Note: the PDK is modified. The flow below ran on IHP SG13G2 with a modified .lib file, in which the cells' delays, pin capacitances and power were randomly rescaled. The results are therefore not those of the original IHP SG13G2. The other PDK files (.lef, .gds, wire RC) are unchanged.

**src/rtl/md_issue_ctrl_if.sv**
```systemverilog
// E-stage request and MD-unit strobe bundle.
// The controller takes the slave side; the E stage drives the master side.
interface md_issue_ctrl_if #(
    parameter int OP_W = 3
);
    logic            e_md_req;
    logic [OP_W-1:0] e_md_op;
    logic            e_hi_wr;
    logic            e_lo_wr;
    logic            md_start;
    logic [OP_W-1:0] md_op;
    logic            md_hi_write;
    logic            md_lo_write;

    modport master (
        output e_md_req, e_md_op, e_hi_wr, e_lo_wr,
        input  md_start, md_op, md_hi_write, md_lo_write
    );

    modport slave (
        input  e_md_req, e_md_op, e_hi_wr, e_lo_wr,
        output md_start, md_op, md_hi_write, md_lo_write
    );
endinterface

```
**src/rtl/md_issue_ctrl.sv**
```systemverilog
// Multiply/divide issue and hazard controller.
// Counts operation latency, stalls D on HI/LO use, flags bad issue.
module md_issue_ctrl #(
    parameter int MULT_LAT = 5,
    parameter int DIV_LAT  = 10,
    parameter int OP_W     = 3
) (
    input  logic            clk,
    input  logic            reset,
    md_issue_ctrl_if.slave  md,
    input  logic            d_md_use,
    output logic            busy,
    output logic            stall,
    output logic            done,
    output logic [OP_W-1:0] cur_op,
    output logic            err
);
    localparam int CW = 5;

    typedef enum logic {
        IDLE = 1'b0,
        RUN  = 1'b1
    } state_t;

    state_t          state, state_n;
    logic [CW-1:0]   cnt, cnt_n;
    logic            done_n;
    logic [OP_W-1:0] cur_op_n;
    logic            err_n;
    logic            valid_op;
    logic            is_div;
    logic            issue;
    logic            multi_req;
    logic            bad;

    assign busy = (state == RUN);

    // Issue decode and MD-unit strobes; HI wins over LO.
    always_comb begin
        valid_op       = (md.e_md_op <= OP_W'(4));
        is_div         = (md.e_md_op == OP_W'(2)) ||
                         (md.e_md_op == OP_W'(3));
        issue          = md.e_md_req & ~busy & valid_op;
        md.md_start    = issue;
        md.md_op       = md.e_md_op;
        md.md_hi_write = md.e_hi_wr & ~busy & ~md.e_md_req;
        md.md_lo_write = md.e_lo_wr & ~busy & ~md.e_md_req &
                         ~md.e_hi_wr;
        stall          = d_md_use & (busy | md.e_md_req |
                                     md.e_hi_wr | md.e_lo_wr);
    end

    // Illegal issue detection, sticky until reset.
    always_comb begin
        multi_req = (md.e_md_req & md.e_hi_wr) |
                    (md.e_md_req & md.e_lo_wr) |
                    (md.e_hi_wr  & md.e_lo_wr);
        bad       = (md.e_md_req & busy) |
                    (md.e_md_req & ~valid_op) |
                    ((md.e_hi_wr | md.e_lo_wr) & busy) |
                    multi_req;
        err_n     = err | bad;
    end

    // Next state: load latency on issue, count down while running.
    always_comb begin
        state_n  = state;
        cnt_n    = cnt;
        done_n   = 1'b0;
        cur_op_n = cur_op;
        unique case (state)
            IDLE: begin
                if (issue) begin
                    cnt_n    = is_div ? CW'(DIV_LAT) : CW'(MULT_LAT);
                    cur_op_n = md.e_md_op;
                    state_n  = RUN;
                end
            end
            RUN: begin
                cnt_n = cnt - CW'(1);
                if (cnt == CW'(1)) begin
                    state_n = IDLE;
                    done_n  = 1'b1;
                end
            end
            default: begin
                state_n = IDLE;
                cnt_n   = '0;
            end
        endcase
    end

    // State, counter and status registers.
    always_ff @(posedge clk) begin
        if (reset) begin
            state  <= IDLE;
            cnt    <= '0;
            done   <= 1'b0;
            cur_op <= '0;
            err    <= 1'b0;
        end else begin
            state  <= state_n;
            cnt    <= cnt_n;
            done   <= done_n;
            cur_op <= cur_op_n;
            err    <= err_n;
        end
    end
endmodule
```
**src/flat_wrapper.sv**
```systemverilog
// flat-port wrapper written by rule: the top's interface ports become plain ports
module md_issue_ctrl_flat 
#(
    parameter int MULT_LAT = 5,
    parameter int DIV_LAT  = 10,
    parameter int OP_W     = 3
)
  (clk, reset, d_md_use, busy, stall, done, cur_op, err, md_e_md_req, md_e_md_op, md_e_hi_wr, md_e_lo_wr, md_md_start, md_md_op, md_md_hi_write, md_md_lo_write);
  md_issue_ctrl_if #(.OP_W(OP_W)) md_i ();
  input  logic clk;
  input  logic reset;
  input  logic d_md_use;
  output logic busy;
  output logic stall;
  output logic done;
  output logic [OP_W-1:0] cur_op;
  output logic err;
  input wire logic [$bits(md_i.e_md_req)-1:0] md_e_md_req;
  input wire logic [$bits(md_i.e_md_op)-1:0] md_e_md_op;
  input wire logic [$bits(md_i.e_hi_wr)-1:0] md_e_hi_wr;
  input wire logic [$bits(md_i.e_lo_wr)-1:0] md_e_lo_wr;
  output wire logic [$bits(md_i.md_start)-1:0] md_md_start;
  output wire logic [$bits(md_i.md_op)-1:0] md_md_op;
  output wire logic [$bits(md_i.md_hi_write)-1:0] md_md_hi_write;
  output wire logic [$bits(md_i.md_lo_write)-1:0] md_md_lo_write;
  assign md_i.e_md_req = md_e_md_req;
  assign md_i.e_md_op = md_e_md_op;
  assign md_i.e_hi_wr = md_e_hi_wr;
  assign md_i.e_lo_wr = md_e_lo_wr;
  assign md_md_start = md_i.md_start;
  assign md_md_op = md_i.md_op;
  assign md_md_hi_write = md_i.md_hi_write;
  assign md_md_lo_write = md_i.md_lo_write;
  md_issue_ctrl #(.MULT_LAT(MULT_LAT), .DIV_LAT(DIV_LAT), .OP_W(OP_W)) u_core (.clk(clk), .reset(reset), .md(md_i), .d_md_use(d_md_use), .busy(busy), .stall(stall), .done(done), .cur_op(cur_op), .err(err));
endmodule
```
**config.mk**
```make
export PLATFORM = ihp-sg13g2
export DESIGN_NAME = md_issue_ctrl_flat
export DESIGN_NICKNAME = d
export VERILOG_FILES = /design/src/rtl/md_issue_ctrl_if.sv /design/src/rtl/md_issue_ctrl.sv /design/src/flat_wrapper.sv
export SDC_FILE = /design/constraint.sdc
export NUM_CORES = 1
export LEC_CHECK = 0
export BUFFER_PORTS_ARGS = -buffer_cell sg13g2_buf_2
export CAP_MARGIN = 20
export CORE_AREA = 20 20 83 86
export DETAILED_ROUTE_END_ITERATION = 12
export DIE_AREA = 0 0 103 106
export GPL_TIMING_DRIVEN = 0
export LIB_FILES = /design/modified/sg13g2_stdcell_typ_1p20V_25C.lib
export SYNTH_ARGS = -nofsm -noshare
export SYNTH_HDL_FRONTEND = slang
export SYNTH_SLANG_ARGS = --single-unit
```
**constraint.sdc**
```tcl
create_clock -name clk -period 0.85 [get_ports clk]
set_clock_uncertainty 0.1 [all_clocks]
set_input_delay 0.0425 -clock clk [delete_from_list [all_inputs] [get_ports clk]]
set_output_delay 0.0425 -clock clk [all_outputs]
set_load 0.01 [all_outputs]
```
**ihp-sg13g2_excerpts/config.mk**
```make
# From ihp-sg13g2/config.mk (excerpt)
# A value set with ?= is a default, which the design's own settings replace.
export DONT_USE_CELLS += \
sg13g2_lgcp_1 \
sg13g2_sighold \
sg13g2_slgcp_1 \
sg13g2_dfrbp_2
export CORE_MARGIN ?= 17.5
export PLACE_DENSITY ?= 0.65
export MIN_ROUTING_LAYER    ?= Metal2
export MAX_ROUTING_LAYER    ?= Metal5
```
**ihp-sg13g2_excerpts/tech.lef**
```lef
# From ihp-sg13g2/lef/sg13g2_tech.lef (excerpt)
LAYER Metal1
  TYPE ROUTING ;
  DIRECTION HORIZONTAL ;
  PITCH 0.42 ;
  WIDTH 0.16 ;
END Metal1
LAYER Metal2
  TYPE ROUTING ;
  DIRECTION VERTICAL ;
  PITCH 0.48 ;
  WIDTH 0.20 ;
END Metal2
LAYER Metal3
  TYPE ROUTING ;
  DIRECTION HORIZONTAL ;
  PITCH 0.42 ;
  WIDTH 0.20 ;
END Metal3
LAYER Metal4
  TYPE ROUTING ;
  DIRECTION VERTICAL ;
  PITCH 0.48 ;
  WIDTH 0.20 ;
END Metal4
LAYER Metal5
  TYPE ROUTING ;
  DIRECTION HORIZONTAL ;
  PITCH 0.42 ;
  WIDTH 0.20 ;
END Metal5
# From ihp-sg13g2/lef/sg13g2_stdcell.lef (excerpt)
SITE CoreSite
  CLASS CORE ;
  SIZE 0.48 BY 3.78 ;
END CoreSite
```
**ihp-sg13g2_excerpts/setRC.tcl**
```tcl
# From ihp-sg13g2/setRC.tcl (excerpt)
# kohm/um and pF/um, for estimates until the routed wires are extracted.
set_layer_rc -layer Metal2 -resistance 2.53519E-03 -capacitance 1.69121E-04
set_layer_rc -layer Metal3 -resistance 1.54329E-03 -capacitance 1.82832E-04
set_layer_rc -layer Metal4 -resistance 6.31424E-04 -capacitance 1.66454E-04
set_layer_rc -layer Metal5 -resistance 6.84051E-04 -capacitance 8.57431E-05
set_wire_rc -signal -resistance 2.07259E-03 -capacitance 1.73072E-04
set_wire_rc -clock -resistance 2.48603E-03 -capacitance 1.44812E-04
```
**ihp-sg13g2_excerpts/modified/cells.lib**
```liberty
/* modified .lib (not the original values) */
/* An excerpt, not the whole library; the values are the modified ones that the flow read. Cells:
   for some kinds of gate, the type with the most instances after synthesis of the first run. Some
   cells of the worst setup path after synthesis of the first run are included. Delay tables are
   given for some arcs of that path, cut to the rows and columns near its slews and loads. Of an
   arc's conditions, only those that set its delay on the path are kept. Further tables are
   examples, with their first few index points only. Other cells, attributes and tables are omitted.
   */
/* /design/modified/sg13g2_stdcell_typ_1p20V_25C.lib (modified) */
library (sg13g2_stdcell_typ_1p20V_25C) {
  delay_model : table_lookup;
  capacitive_load_unit (1,pf);
  leakage_power_unit : "1pW";
  time_unit : "1ns";
  voltage_unit : "1V";
  nom_voltage : 1.2;
  power_lut_template (POWER_7x7ds1) {
    variable_1 : input_transition_time;
    variable_2 : total_output_net_capacitance;
  }
  lu_table_template (TIMING_DELAY_7x7ds1) {
    variable_1 : input_net_transition;
    variable_2 : total_output_net_capacitance;
  }
  power_lut_template (passive_POWER_7x1ds1) {
    variable_1 : input_transition_time;
  }
  cell (sg13g2_a21o_1) {
    area : 12.7008;
    pin (X) {
      direction : "output";
      function : "((A1*A2)+B1)";
      timing () {
        related_pin : "B1";
        timing_sense : positive_unate;
        timing_type : combinational;
        when : "(A1 * !A2)";
        cell_fall (TIMING_DELAY_7x7ds1) {
          index_1 ("0.0186, 0.0966");
          index_2 ("0.001, 0.0234");
          values ( \
            "0.087436, 0.15011", \
            "0.118874, 0.181909" \
          );
        }
      }
    }
    pin (A1) {
      direction : "input";
      capacitance : 0.00274476;
    }
    pin (A2) {
      direction : "input";
      capacitance : 0.00283541;
    }
    pin (B1) {
      direction : "input";
      capacitance : 0.00265795;
    }
  }
  cell (sg13g2_a21oi_1) {
    area : 9.072;
    cell_leakage_power : 113.332;
    pin (Y) {
      direction : "output";
      function : "!((A1*A2)+B1)";
      internal_power () {
        related_pin : "B1";
        rise_power (POWER_7x7ds1) {
          index_1 ("0.0186, 0.0966, 0.174");
          index_2 ("0.001, 0.0234");
          values ( \
            "0.00158744, 0.00190417", \
            "0.00154536, 0.00172801", \
            "0.00165437, 0.00167382" \
          );
        }
      }
    }
    pin (A1) {
      direction : "input";
      capacitance : 0.00304406;
    }
    pin (A2) {
      direction : "input";
      capacitance : 0.00307998;
    }
    pin (B1) {
      direction : "input";
      capacitance : 0.00290707;
    }
  }
  cell (sg13g2_a221oi_1) {
    area : 14.5152;
    pin (Y) {
      direction : "output";
      function : "!((A1*A2)+(B1*B2)+C1)";
      timing () {
        related_pin : "A2";
        timing_sense : negative_unate;
        timing_type : combinational;
        when : "(A1 * B1 * !B2 * !C1)";
        cell_rise (TIMING_DELAY_7x7ds1) {
          index_1 ("0.0186, 0.0966");
          index_2 ("0.001, 0.0234, 0.039");
          values ( \
            "0.115062, 0.308731, 0.441844", \
            "0.144421, 0.339309, 0.472623" \
          );
        }
      }
    }
    pin (A1) {
      direction : "input";
      capacitance : 0.00299622;
    }
    pin (A2) {
      direction : "input";
      capacitance : 0.00303249;
    }
    pin (B1) {
      direction : "input";
      capacitance : 0.00295378;
    }
    pin (B2) {
      direction : "input";
      capacitance : 0.0030508;
    }
    pin (C1) {
      direction : "input";
      capacitance : 0.00288446;
    }
  }
  cell (sg13g2_and2_1) {
    area : 9.072;
    cell_leakage_power : 86.6943;
    pin (X) {
      direction : "output";
      function : "(A*B)";
      timing () {
        related_pin : "A";
        timing_sense : positive_unate;
        timing_type : combinational;
        cell_rise (TIMING_DELAY_7x7ds1) {
          index_1 ("0.0186, 0.0966");
          index_2 ("0.001, 0.0234");
          values ( \
            "0.0437563, 0.0891541", \
            "0.0650016, 0.111042" \
          );
        }
      }
    }
    pin (A) {
      direction : "input";
      capacitance : 0.00292394;
    }
    pin (B) {
      direction : "input";
      capacitance : 0.00291654;
    }
  }
  cell (sg13g2_buf_1) {
    area : 7.2576;
    cell_leakage_power : 141.206;
    pin (X) {
      direction : "output";
      function : "A";
      timing () {
        related_pin : "A";
        timing_sense : positive_unate;
        timing_type : combinational;
        cell_fall (TIMING_DELAY_7x7ds1) {
          index_1 ("0.0186, 0.0966, 0.174");
          index_2 ("0.0234, 0.039");
          values ( \
            "0.0614979, 0.0813812", \
            "0.0810175, 0.100938", \
            "0.0931745, 0.113158" \
          );
        }
      }
    }
    pin (A) {
      direction : "input";
      capacitance : 0.00228602;
    }
  }
  cell (sg13g2_dfrbpq_1) {
    area : 48.9888;
    cell_leakage_power : 377.782;
    pin (Q) {
      direction : "output";
      function : "IQ";
      timing () {
        related_pin : "CLK";
        timing_sense : non_unate;
        timing_type : rising_edge;
        cell_fall (TIMING_DELAY_7x7ds1) {
          index_1 ("0.0186, 0.0966");
          index_2 ("0.001, 0.0234, 0.039");
          values ( \
            "0.135771, 0.184024, 0.214483", \
            "0.168867, 0.217231, 0.247811" \
          );
        }
      }
    }
    pin (CLK) {
      direction : "input";
      capacitance : 0.00382216;
      internal_power () {
        rise_power (passive_POWER_7x1ds1) {
          index_1 ("0.0186, 0.0966");
          values ( \
            "0.0109363, 0.0105539" \
          );
        }
      }
    }
    pin (D) {
      direction : "input";
      capacitance : 0.00195908;
    }
    pin (RESET_B) {
      direction : "input";
      capacitance : 0.00701959;
    }
    ff (IQ,IQN) {
      clear : "RESET_B'";
      clocked_on : "CLK";
      next_state : "D";
    }
  }
  cell (sg13g2_inv_1) {
    area : 5.4432;
    cell_leakage_power : 38.432;
    pin (Y) {
      direction : "output";
      function : "!(A)";
      timing () {
        related_pin : "A";
        timing_sense : negative_unate;
        timing_type : combinational;
        cell_rise (TIMING_DELAY_7x7ds1) {
          index_1 ("0.0186, 0.0966, 0.174");
          index_2 ("0.001, 0.0234, 0.039");
          values ( \
            "0.0185082, 0.0764072, 0.115323", \
            "0.0358501, 0.114641, 0.155108", \
            "0.0445134, 0.144927, 0.190113" \
          );
        }
      }
    }
    pin (A) {
      direction : "input";
      capacitance : 0.00384238;
    }
  }
  cell (sg13g2_mux2_1) {
    area : 18.144;
    cell_leakage_power : 152.73;
    pin (X) {
      direction : "output";
      function : "(!S*A0)+(S*A1)";
      timing () {
        related_pin : "A0";
        timing_sense : positive_unate;
        timing_type : combinational;
        cell_rise (TIMING_DELAY_7x7ds1) {
          index_1 ("0.0186, 0.0966, 0.174");
          index_2 ("0.001, 0.0234, 0.039");
          values ( \
            "0.0419918, 0.0795274, 0.103121", \
            "0.0608677, 0.0985802, 0.122225", \
            "0.0737127, 0.1119, 0.135621" \
          );
        }
      }
    }
    pin (A0) {
      direction : "input";
      capacitance : 0.00364252;
    }
    pin (A1) {
      direction : "input";
      capacitance : 0.00377884;
    }
    pin (S) {
      direction : "input";
      capacitance : 0.00661591;
    }
  }
  cell (sg13g2_nand2_1) {
    area : 7.2576;
    cell_leakage_power : 73.9335;
    pin (Y) {
      direction : "output";
      function : "!(A*B)";
      timing () {
        related_pin : "A";
        timing_sense : negative_unate;
        timing_type : combinational;
        cell_rise (TIMING_DELAY_7x7ds1) {
          index_1 ("0.0186, 0.0966, 0.174");
          index_2 ("0.001, 0.0234, 0.039");
          values ( \
            "0.0118134, 0.0451674, 0.0676499", \
            "0.0227269, 0.0673468, 0.0906313", \
            "0.0281732, 0.0849202, 0.110986" \
          );
        }
      }
    }
    pin (A) {
      direction : "input";
      capacitance : 0.00354969;
    }
    pin (B) {
      direction : "input";
      capacitance : 0.00366309;
    }
  }
  cell (sg13g2_nor2_1) {
    area : 7.2576;
    cell_leakage_power : 107.801;
    pin (Y) {
      direction : "output";
      function : "!(A+B)";
      timing () {
        related_pin : "A";
        timing_sense : negative_unate;
        timing_type : combinational;
        cell_rise (TIMING_DELAY_7x7ds1) {
          index_1 ("0.0186, 0.0966");
          index_2 ("0.001, 0.0234");
          values ( \
            "0.0302025, 0.1245", \
            "0.0472396, 0.146909" \
          );
        }
      }
      internal_power () {
        related_pin : "B";
        rise_power (POWER_7x7ds1) {
          index_1 ("0.0186, 0.0966");
          index_2 ("0.001, 0.0234, 0.039");
          values ( \
            "0.00268379, 0.00318576, 0.00318878", \
            "0.00258356, 0.00288144, 0.00292411" \
          );
        }
      }
    }
    pin (A) {
      direction : "input";
      capacitance : 0.00434817;
    }
    pin (B) {
      direction : "input";
      capacitance : 0.00417426;
    }
  }
  cell (sg13g2_o21ai_1) {
    area : 9.072;
    cell_leakage_power : 87.3816;
    pin (Y) {
      direction : "output";
      function : "!((A1+A2)*B1)";
      timing () {
        related_pin : "A1";
        timing_sense : negative_unate;
        timing_type : combinational;
        cell_rise (TIMING_DELAY_7x7ds1) {
          index_1 ("0.0186, 0.0966, 0.174");
          index_2 ("0.001, 0.0234, 0.039");
          values ( \
            "0.0380997, 0.127467, 0.188661", \
            "0.0543485, 0.145938, 0.207293", \
            "0.0649139, 0.161746, 0.223325" \
          );
        }
      }
    }
    pin (A1) {
      direction : "input";
      capacitance : 0.00397843;
    }
    pin (A2) {
      direction : "input";
      capacitance : 0.00394191;
    }
    pin (B1) {
      direction : "input";
      capacitance : 0.00378736;
    }
  }
  cell (sg13g2_or2_1) {
    area : 9.072;
    cell_leakage_power : 71.2349;
    pin (X) {
      direction : "output";
      function : "(A+B)";
      timing () {
        related_pin : "A";
        timing_sense : positive_unate;
        timing_type : combinational;
        cell_rise (TIMING_DELAY_7x7ds1) {
          index_1 ("0.0186, 0.0966, 0.174");
          index_2 ("0.001, 0.0234, 0.039");
          values ( \
            "0.037202, 0.0807451, 0.109411", \
            "0.0617301, 0.105618, 0.134319", \
            "0.077548, 0.12201, 0.150684" \
          );
        }
      }
    }
    pin (A) {
      direction : "input";
      capacitance : 0.00246875;
    }
    pin (B) {
      direction : "input";
      capacitance : 0.00229712;
    }
  }
  cell (sg13g2_tiehi) {
    area : 7.2576;
    cell_leakage_power : 51.0982;
    pin (L_HI) {
      direction : "output";
      function : "1";
    }
  }
}
```
Results with the modified .lib:
# The excerpt's cells in the synthesized netlist of the first run
# cell_type n area_um2
set synth_cell_usage {}
lappend synth_cell_usage {dfrbpq_1 11 538.9}
lappend synth_cell_usage {a21oi_1 10 90.7}
lappend synth_cell_usage {nor2_1 8 58.1}
lappend synth_cell_usage {nand2_1 7 50.8}
lappend synth_cell_usage {inv_1 7 38.1}
lappend synth_cell_usage {o21ai_1 6 54.4}
lappend synth_cell_usage {buf_1 5 36.3}
lappend synth_cell_usage {a221oi_1 2 29.0}
lappend synth_cell_usage {a21o_1 2 25.4}
lappend synth_cell_usage {mux2_1 1 18.1}
lappend synth_cell_usage {and2_1 1 9.1}
lappend synth_cell_usage {or2_1 1 9.1}
lappend synth_cell_usage {tiehi 1 7.3}
lappend synth_cell_usage {{types not in the excerpt (10)} 18 201.3}
lappend synth_cell_usage {total 80 1166.6}

# Worst setup path after synthesis of the first run, arc by arc
# OpenSTA, ideal clock, no wires.
dict set report synth_launch {
  path_kind {flip-flop to flip-flop}
  launch_clock_arrival_ns 0.0000
}
# cell_type pins edges input_transition_ns output_load_pF cell_delay_ns
set synth_path_arcs {}
lappend synth_path_arcs {dfrbpq_1 CLK->Q rise->fall 0.0000 0.0325 0.1939}
lappend synth_path_arcs {buf_1 A->X fall->fall 0.0931 0.0385 0.0994}
lappend synth_path_arcs {a21o_1 B1->X fall->fall 0.0714 0.0030 0.1143}
lappend synth_path_arcs {a221oi_1 A2->Y fall->rise 0.0273 0.0020 0.1265}
dict set report synth_capture {
  arrival_ns 0.5341
  required_time_ns 0.6277
  slack_ns 0.0936
}

Results with the modified .lib:
==> flow_summary.yaml, run 1 <==
global_route:
  grt_max_degree: 9
  grt_pass1_vias: 669
  grt_first_pass_wirelength_mm: 4.09
  grt-ovfl-total: 0
  grt_use_total_pct: 3.48
  antenna_found_initial: 0
sta:
  tightest_slew_ns: 0.193
  relSlewSlack_pct: 92.3
  setup_violations: 0
  drv_fanout: 0
  slew_violations: 0
  setup_slack_ns: 0.0350
  hold_viol_final: 0
  post-route-period-util_pct: 95.9
  worst_hold_slack_ns: 0.0307
  min_period_ns: 0.815
  max_freq_mhz: 1230
  tns_ns: 0
setup_path:
  cp.buffers_inverters: 2
  cp_slowest_cell: "dlygate4sd3_1"
  critPathMaxStageDelay_ns: 0.21
  path_cells: "dlygate4sd3_1, buf_2, o21ai_1, a21oi_2, a21o_1, a21oi_2"
  critPathLaunch: "md_e_md_op[2]"
  crit_top_cell: "a21oi_2"
  crit_required_ns: 0.74
  crit_path_start_kind: "input port"
  worst_path_dominant_cell_family: "compound AO/OA/AOI/OAI gates"
  arrival_ns: 0.71
  r2r-start: "u_core.busy$_SDFF_PP0_"
  crit_cells: 6
  ff2ff_path_depth: 4
  end_kind: "flip-flop"
  cp_max_fo: 6
  path_class: "input port to flip-flop"
logic_synthesis:
  synth.distinct_cells: 23
  synth_area_mm2: 0.00117
  synth_warnings: 1
  synth-seq-area-share_pct: 46.2
  syn_inst: 80
  post_synth.cell_area_avg_um2: 14.6
  ys_ff_latch: 11
final_layout:
  nFillCells: 242
  layout_commonest_cell: "buf_2"
  antenna_cells: 0
  fin_cells: 124
  multi_input_area_um2: 533
  final_cell_mix: "buf_2 (23), buf_1 (11), tiehi (11)"
  syn_to_final_growth_pct: 35.0
  drive_above_1_share_pct: 22.6
  fin_nets: 134
  ff_latch_area_um2: 541
detailed_routing:
  wl_mm: 2.54
  routedWlPerCell_um: 20.5
  drc: 0
  vias: 668
  firstDrtPassIters: 4
  vias_per_cell: 5.39
  ant_nets: 0
  first_iter_violations: 52
clock_tree:
  htree_levels: 1
  tritoncts.num_buffers: 3
  path_clk_slew_ns: 0.05
  cts_buffer_depth: 2
  cts_tree: "done"
  clock_latency_ns: 0.10
  cts-root-buf: "buf_2"
  cts_sinks: 11
floorplanning:
  fp.dieW_um: 103
  die_area_mm2: 0.0109
  num_rows: 16
  initial_core_util_pct: 30.9
  tap_cells: 0
  top_level_ports: 22
  die_h_um: 106
  core_area_mm2: 0.00377
placement:
  place_ws_ns: 0.00824
  place_congestion: 0.538
  dpl.hpwl_mm: 2.00
  placed_cells: 113
  io_buffers: 20
outcome:
  status: "completed"
pwr:
  power_density_mw_per_mm2: 750
  p_total_mw: 1.18
  leakage_nw: 129
  vdd.ir_drop.worst_mv: 2.53
min_path:
  worstHoldPathCells: 4
  hold_path_class: "input port to flip-flop"
  holdCritStartpoint: "md_e_md_op[1]"
run:
  cap_violations: 0
## synthesized netlist by cell type, drive strengths merged
cell type,number,area [µm²]
nand3,3,27.2
mux2,1,18.1
a21oi,12,120
dfrbpq,11,539
nand3b,1,12.7
and2,1,9.07
o21ai,6,54.4
nor2,8,58.1
nand4,1,10.9
nand2,7,50.8
a21o,2,25.4
or2,1,9.07
inv,7,38.1
tiehi,1,7.26
buf,6,59.9
a221oi,2,29.0
nand2b,1,9.07
nor4,2,21.8
a22oi,2,21.7
nor3,2,18.1
nor2b,3,27.2
## worst reg2reg max path, delay by kind of cell, from the launching register on
kind,cells,stage delay [ns]
buf+inv,2,0.15
flops,1,0.18
compound gates,2,0.26
## final timing paths
check                                                     end  slack (ns)
worst max-delay path               u_core.cnt[2]$_SDFFE_PP0P_        0.04
worst min-delay path               u_core.cnt[0]$_SDFFE_PP0P_        0.03
worst max register to register     u_core.cnt[0]$_SDFFE_PP0P_        0.05
worst min register to register  u_core.cur_op[2]$_SDFFE_PP0P_        0.16
## flip-flops by register name (all words and copies together) (netlist names)
register / cells
u_core.cnt: 5
u_core.done: 1
u_core.err: 1
u_core.cur_op: 3
u_core.busy: 1
## cells by family (layout without fill, tap and decap cells)
group | Yosys count | count (layout) | synth area share [%]
buf+inv | 13 | 47 | 8.40
simple gates | 30 | 30 | 21.8
compound gates | 24 | 24 | 21.5
mux | 1 | 1 | 1.56
other cells | 1 | 11 | 0.622
flops | 11 | 11 | 46.2
## area by class of cell
| class | instances | area share (%) |
|---|---|---|
| Clock inverter | 1 | 0.346 |
| Multi-Input combinational cell | 55 | 33.9 |
| Clock buffer | 3 | 1.73 |
| Timing Repair Buffer | 30 | 18.4 |
| Inverter | 7 | 2.42 |
| Sequential cell | 11 | 34.3 |
| Buffer | 6 | 3.80 |
| Tie cell | 11 | 5.07 |
## metal layers
layer | GRT usage [%] | vias up | routed length, µm
Metal2 | 9.15 | 291 | 1400
Metal4 | 0 | 0 | 41
Metal5 | 0 | - | 0
Metal1 | - | 360 | -
Metal3 | 5.33 | 17 | 1100
## through the flow
stage               area, µm²  utilization [%]
finish                   1570             41.7
global route             1570             41.7
CTS                      1540             40.9
detailed placement       1440             38.2
global placement         1420             37.6
floorplan                1240                -
## power breakdown
group	switching, mW	total, mW	internal, mW
Sequential	0.0242	0.763	0.739
Clock	0.137	0.201	0.0641
Combinational	0.128	0.217	0.0891
## repair_timing
item / in CTS / in global routing
pin swaps: 0 / 0
cloned: 0 / 0
setup buffers: 0 / 3
resized for setup: 1 / 1
setup endpoints to repair: 1 / 5
hold buffers: 4 / 0
endpoints found under the hold margin: 5 / 0
(Power assumes the default switching activity.)
==> run 2: changes to the inputs <==
==> constraint.sdc (replaced) <==
create_clock -name clk -period 0.85 [get_ports clk]
set_clock_uncertainty 0.1 [all_clocks]
set_input_delay 0.085 -clock clk [delete_from_list [all_inputs] [get_ports clk]]
set_output_delay 0.085 -clock clk [all_outputs]
set_load 0.01 [all_outputs]
Results with the modified .lib:
==> flow_summary.yaml, run 2 (same netlist as run 1, synthesis figures left out) <==
floorplanning:
  die_h_um: 106
  num_rows: 16
  die_area_mm2: 0.0109
  core_area_mm2: 0.00377
  initial_core_util_pct: 30.9
  top_level_ports: 22
  fp.dieW_um: 103
  tap_cells: 0
setup_path:
  cp_max_fo: 8
  crit_required_ns: 0.73
  end_kind: "flip-flop"
  arrival_ns: 0.66
  ff2ff_path_depth: 4
  crit_path_start_kind: "flip-flop"
  path_class: "flip-flop to flip-flop"
run:
  cap_violations: 0
final_layout:
  drive_above_1_share_pct: 25.6
  reg_top3: "u_core.cnt (5), u_core.cur_op (3)"
  syn_to_final_growth_pct: 31.6
  regMostFlops: "u_core.cnt"
  fin_nets: 131
  layout_commonest_cell: "buf_2"
  final_cell_mix: "buf_2 (24), tiehi (11), buf_1 (10), a21oi_1 (10), dfrbpq_1 (10)"
  fin_util_pct: 40.7
  largest_reg_flops: 5
  antenna_cells: 0
detailed_routing:
  firstDrtPassIters: 4
  vias: 664
  drc: 0
  vias_per_cell: 5.49
  routedWlPerCell_um: 20.7
  wl_mm: 2.50
  first_iter_violations: 62
  ant_nets: 0
sta:
  tightest_slew_ns: 0.159
  post-route-period-util_pct: 91.9
  min_period_ns: 0.781
  setup_violations: 0
  relSlewSlack_pct: 93.7
  drv_fanout: 0
  slew_violations: 0
  rsz0062_at_grt: "no"
  tns_ns: 0
  max_freq_mhz: 1280
  hold_viol_final: 0
placement:
  io_buffers: 20
  dpl.hpwl_mm: 2.00
  place_congestion: 0.538
clock_tree:
  tritoncts.num_buffers: 3
  htree_levels: 1
  clock_latency_ns: 0.10
  cts_tree: "done"
  cts-root-buf: "buf_2"
  cts_buffer_depth: 2
  path_clk_slew_ns: 0.04
  cts_sinks: 11
global_route:
  grt_use_total_pct: 3.46
  grt_max_degree: 9
  grt-ovfl-total: 0
  antenna_found_initial: 0
  grt_first_pass_wirelength_mm: 4.08
  grt_pass1_vias: 660
min_path:
  hold_path_class: "input port to flip-flop"
  worstHoldPathCells: 3
pwr:
  power_density_mw_per_mm2: 766
  leakage_nw: 130
  vdd.ir_drop.worst_mv: 2.99
outcome:
  status: "completed"
run 2: what timing repair did:
item	4_1_cts	5_1_grt
pin swaps	0	0
setup endpoints to repair	2	6
gates resized for setup	2	2
setup buffers	0	3
hold buffers	1	0
endpoints found under the hold margin	1	0
run 2: final timing paths:
path         slack [ns]                           from                       endpoint
max                0.07         u_core.busy$_SDFF_PP0_     u_core.cnt[0]$_SDFFE_PP0P_
min                0.02                    md_e_md_req     u_core.cnt[0]$_SDFFE_PP0P_
max reg2reg        0.07         u_core.busy$_SDFF_PP0_     u_core.cnt[0]$_SDFFE_PP0P_
min reg2reg        0.16  u_core.cur_op[2]$_SDFFE_PP0P_  u_core.cur_op[2]$_SDFFE_PP0P_
run 2: area by class of cell:
class	count	area (µm²)
buffer	6	59.9
clock inverter	1	5.44
inverter	7	38.1
sequential	11	541
timing repair buffer	27	243
tie	11	79.8
clock buffer	3	27.2
multi-input combinational	55	541
fill	243	2240
run 2: through the flow:
step	setup slack, ns	hold WS [ns]	total power [mW]	std cells	instance area (µm²)
6_report	0.0687	0.0166	1.18	121	1530
5_1_grt	0.0281	0.00941	1.24	121	1530
4_1_cts	0.0183	0.0122	1.17	118	1500
3_5_place_dp	-0.00563	0.0824	0.967	113	1440
3_3_place_gp	0.0367	0.0839	0.958	110	1420
2_1_floorplan	0.0936	0.0373	0.897	90	1240
run 2: metal layers:
metal   share of wire (%)  vias to the layer above  GRT usage, %  wire length (µm)
Metal3                 44                       20          5.40              1100
Metal5                  0                        -             0                 0
Metal4                3.7                        0             0                92
Metal1                  -                      355             -                 -
Metal2                 52                      289          8.97              1310
run 2: report_power, final:
group	internal (mW)	switching, mW	total, mW
Clock	0.0640	0.133	0.197
Combinational	0.0860	0.128	0.214
Sequential	0.739	0.0244	0.764
run 2: critical path, stage by stage (launching register included):
cell	delay, ns
dfrbpq_2	0.17
buf_1	0.05
buf_1	0.09
a21o_1	0.12
a221oi_1	0.14
==> run 3: changes to the inputs <==
CORE_AREA = not set   (was 20 20 83 86)
CORE_MARGIN = 20   (was not set)
CORE_UTILIZATION = 27   (was not set)
DIE_AREA = not set   (was 0 0 103 106)
Results with the modified .lib:
==> flow_summary.yaml, run 3 (same netlist as run 1, synthesis figures left out) <==
sta:
  slew_violations: 0
  min_period_ns: 0.811
  setup_violations: 0
  setup_slack_ns: 0.0395
  relSlewSlack_pct: 93.4
  post-route-period-util_pct: 95.4
  drv_fanout: 0
  tns_ns: 0
  hold_viol_final: 0
  worst_hold_slack_ns: 0.0215
  tightest_slew_ns: 0.167
  max_freq_mhz: 1230
clock_tree:
  htree_levels: 1
  cts_tree: "done"
  cts_buffer_depth: 2
  cts_setup_buffers: 0
  clock_latency_ns: 0.10
  tritoncts.num_buffers: 3
  path_clk_slew_ns: 0.05
  cts_sinks: 11
  cts-root-buf: "buf_2"
placement:
  dpl.hpwl_mm: 2.03
  io_buffers: 20
  place_congestion: 0.544
  place_ws_ns: -0.0213
  post_dp_cell_area_mm2: 0.00144
pwr:
  vdd.ir_drop.worst_mv: 5.00
  power_density_mw_per_mm2: 774
  leakage_nw: 138
setup_path:
  r2r-start: "u_core.busy$_SDFF_PP0_"
  critPathLaunch: "u_core.busy$_SDFF_PP0_"
  cp.buffers_inverters: 2
  arrival_ns: 0.68
  crit_path_start_kind: "flip-flop"
  end_kind: "flip-flop"
  path_class: "flip-flop to flip-flop"
  cp-endpoint: "u_core.cnt[0]$_SDFFE_PP0P_"
  ff2ff_path_depth: 4
  r2r_setup_slack_ns: 0.04
  worst_path_dominant_cell_family: "compound AO/OA/AOI/OAI gates"
  cp_slowest_cell: "dfrbpq_2"
  cp_max_fo: 8
  critPathMaxStageDelay_ns: 0.20
  rr_endpoint: "u_core.cnt[0]$_SDFFE_PP0P_"
  path_cells: "buf_1, buf_2, a21o_1, a221oi_1"
  crit_required_ns: 0.72
  crit_cells: 4
floorplanning:
  num_rows: 16
  tap_cells: 0
  fp.dieW_um: 106
  die_h_um: 106
  top_level_ports: 22
  initial_core_util_pct: 29.5
  core_area_mm2: 0.00395
  die_area_mm2: 0.0112
detailed_routing:
  firstDrtPassIters: 4
  drc: 0
  routedWlPerCell_um: 21.2
  first_iter_violations: 76
  vias: 649
  vias_per_cell: 5.50
  wl_mm: 2.51
  ant_nets: 0
final_layout:
  reg_top3: "u_core.cnt (5), u_core.cur_op (3)"
  antenna_cells: 0
  layout_commonest_cell: "buf_2"
  syn_to_final_growth_pct: 29.4
  regMostFlops: "u_core.cnt"
  fin_nets: 128
  finish.instance_area_mm2: 0.00151
  final_cell_mix: "buf_2 (24), tiehi (11), a21oi_1 (10), dfrbpq_1 (10)"
  largest_reg_flops: 5
  drive_above_1_share_pct: 25.4
min_path:
  hold_path_class: "input port to flip-flop"
  worstHoldPathCells: 3
run:
  cap_violations: 0
outcome:
  status: "completed"
global_route:
  grt_pass1_vias: 670
  grt_first_pass_wirelength_mm: 3.92
  grt-ovfl-total: 0
  grt_use_total_pct: 3.29
  antenna_found_initial: 0
  grt_max_degree: 9
-- run 3: final cells by class --
| class | count | area [µm²] |
|---|---|---|
| plain buffers | 6 | 59.9 |
| clock buffers | 3 | 27.2 |
| clock inverters | 1 | 5.44 |
| fillers | 273 | 2440 |
| inverters | 7 | 38.1 |
| multi-input cells | 55 | 537 |
| flip-flops and latches | 11 | 541 |
| tie cells | 11 | 79.8 |
| repair buffers | 24 | 221 |
-- run 3: power breakdown --
part | total [mW] | switching (mW) | internal (mW)
Sequential | 0.766 | 0.0265 | 0.739
Combinational | 0.205 | 0.124 | 0.0817
Clock | 0.197 | 0.133 | 0.0640
Total | 1.17 | 0.283 | 0.885
-- run 3: what timing repair did --
item | CTS | global route
pin swaps | 0 | 0
hold endpoints to repair | 1 | 0
endpoints found under the setup margin | 3 | 6
hold buffers | 1 | 0
resized for setup | 2 | 2
-- run 3: per-layer routing --
metal   global-route usage, %  routed length (µm)  vias to the layer above
Metal1                      -                   -                      346
Metal2                   8.38                1370                      297
Metal3                   5.19                1120                        6
Metal4                      0                  14                        0
Metal5                      0                   0                        -
-- run 3: stage by stage --
stage	utilization, %	power, mW	cells
finish	38.2	1.17	118
global route	38.2	1.23	118
CTS	37.9	1.17	118
detailed placement	36.5	0.967	113
global placement	36.0	0.958	110
floorplan	-	0.897	90
-- run 3: worst min-delay path by stage --
stage          slack (ns)                    endpoint   startpoint
2_1_floorplan        0.04  u_core.cnt[0]$_SDFFE_PP0P_        reset
3_3_place_gp         0.08  u_core.cnt[0]$_SDFFE_PP0P_        reset
3_5_place_dp         0.09  u_core.cnt[0]$_SDFFE_PP0P_        reset
4_1_cts              0.02  u_core.cnt[0]$_SDFFE_PP0P_  md_e_md_req
5_1_grt              0.02  u_core.cnt[0]$_SDFFE_PP0P_  md_e_md_req
6_report             0.02  u_core.cnt[0]$_SDFFE_PP0P_  md_e_md_req
-- run 3: worst min-delay path, stage by stage --
cell	delay, ns
buf_8	0.03
nand2_1	0.02
a221oi_1	0.06
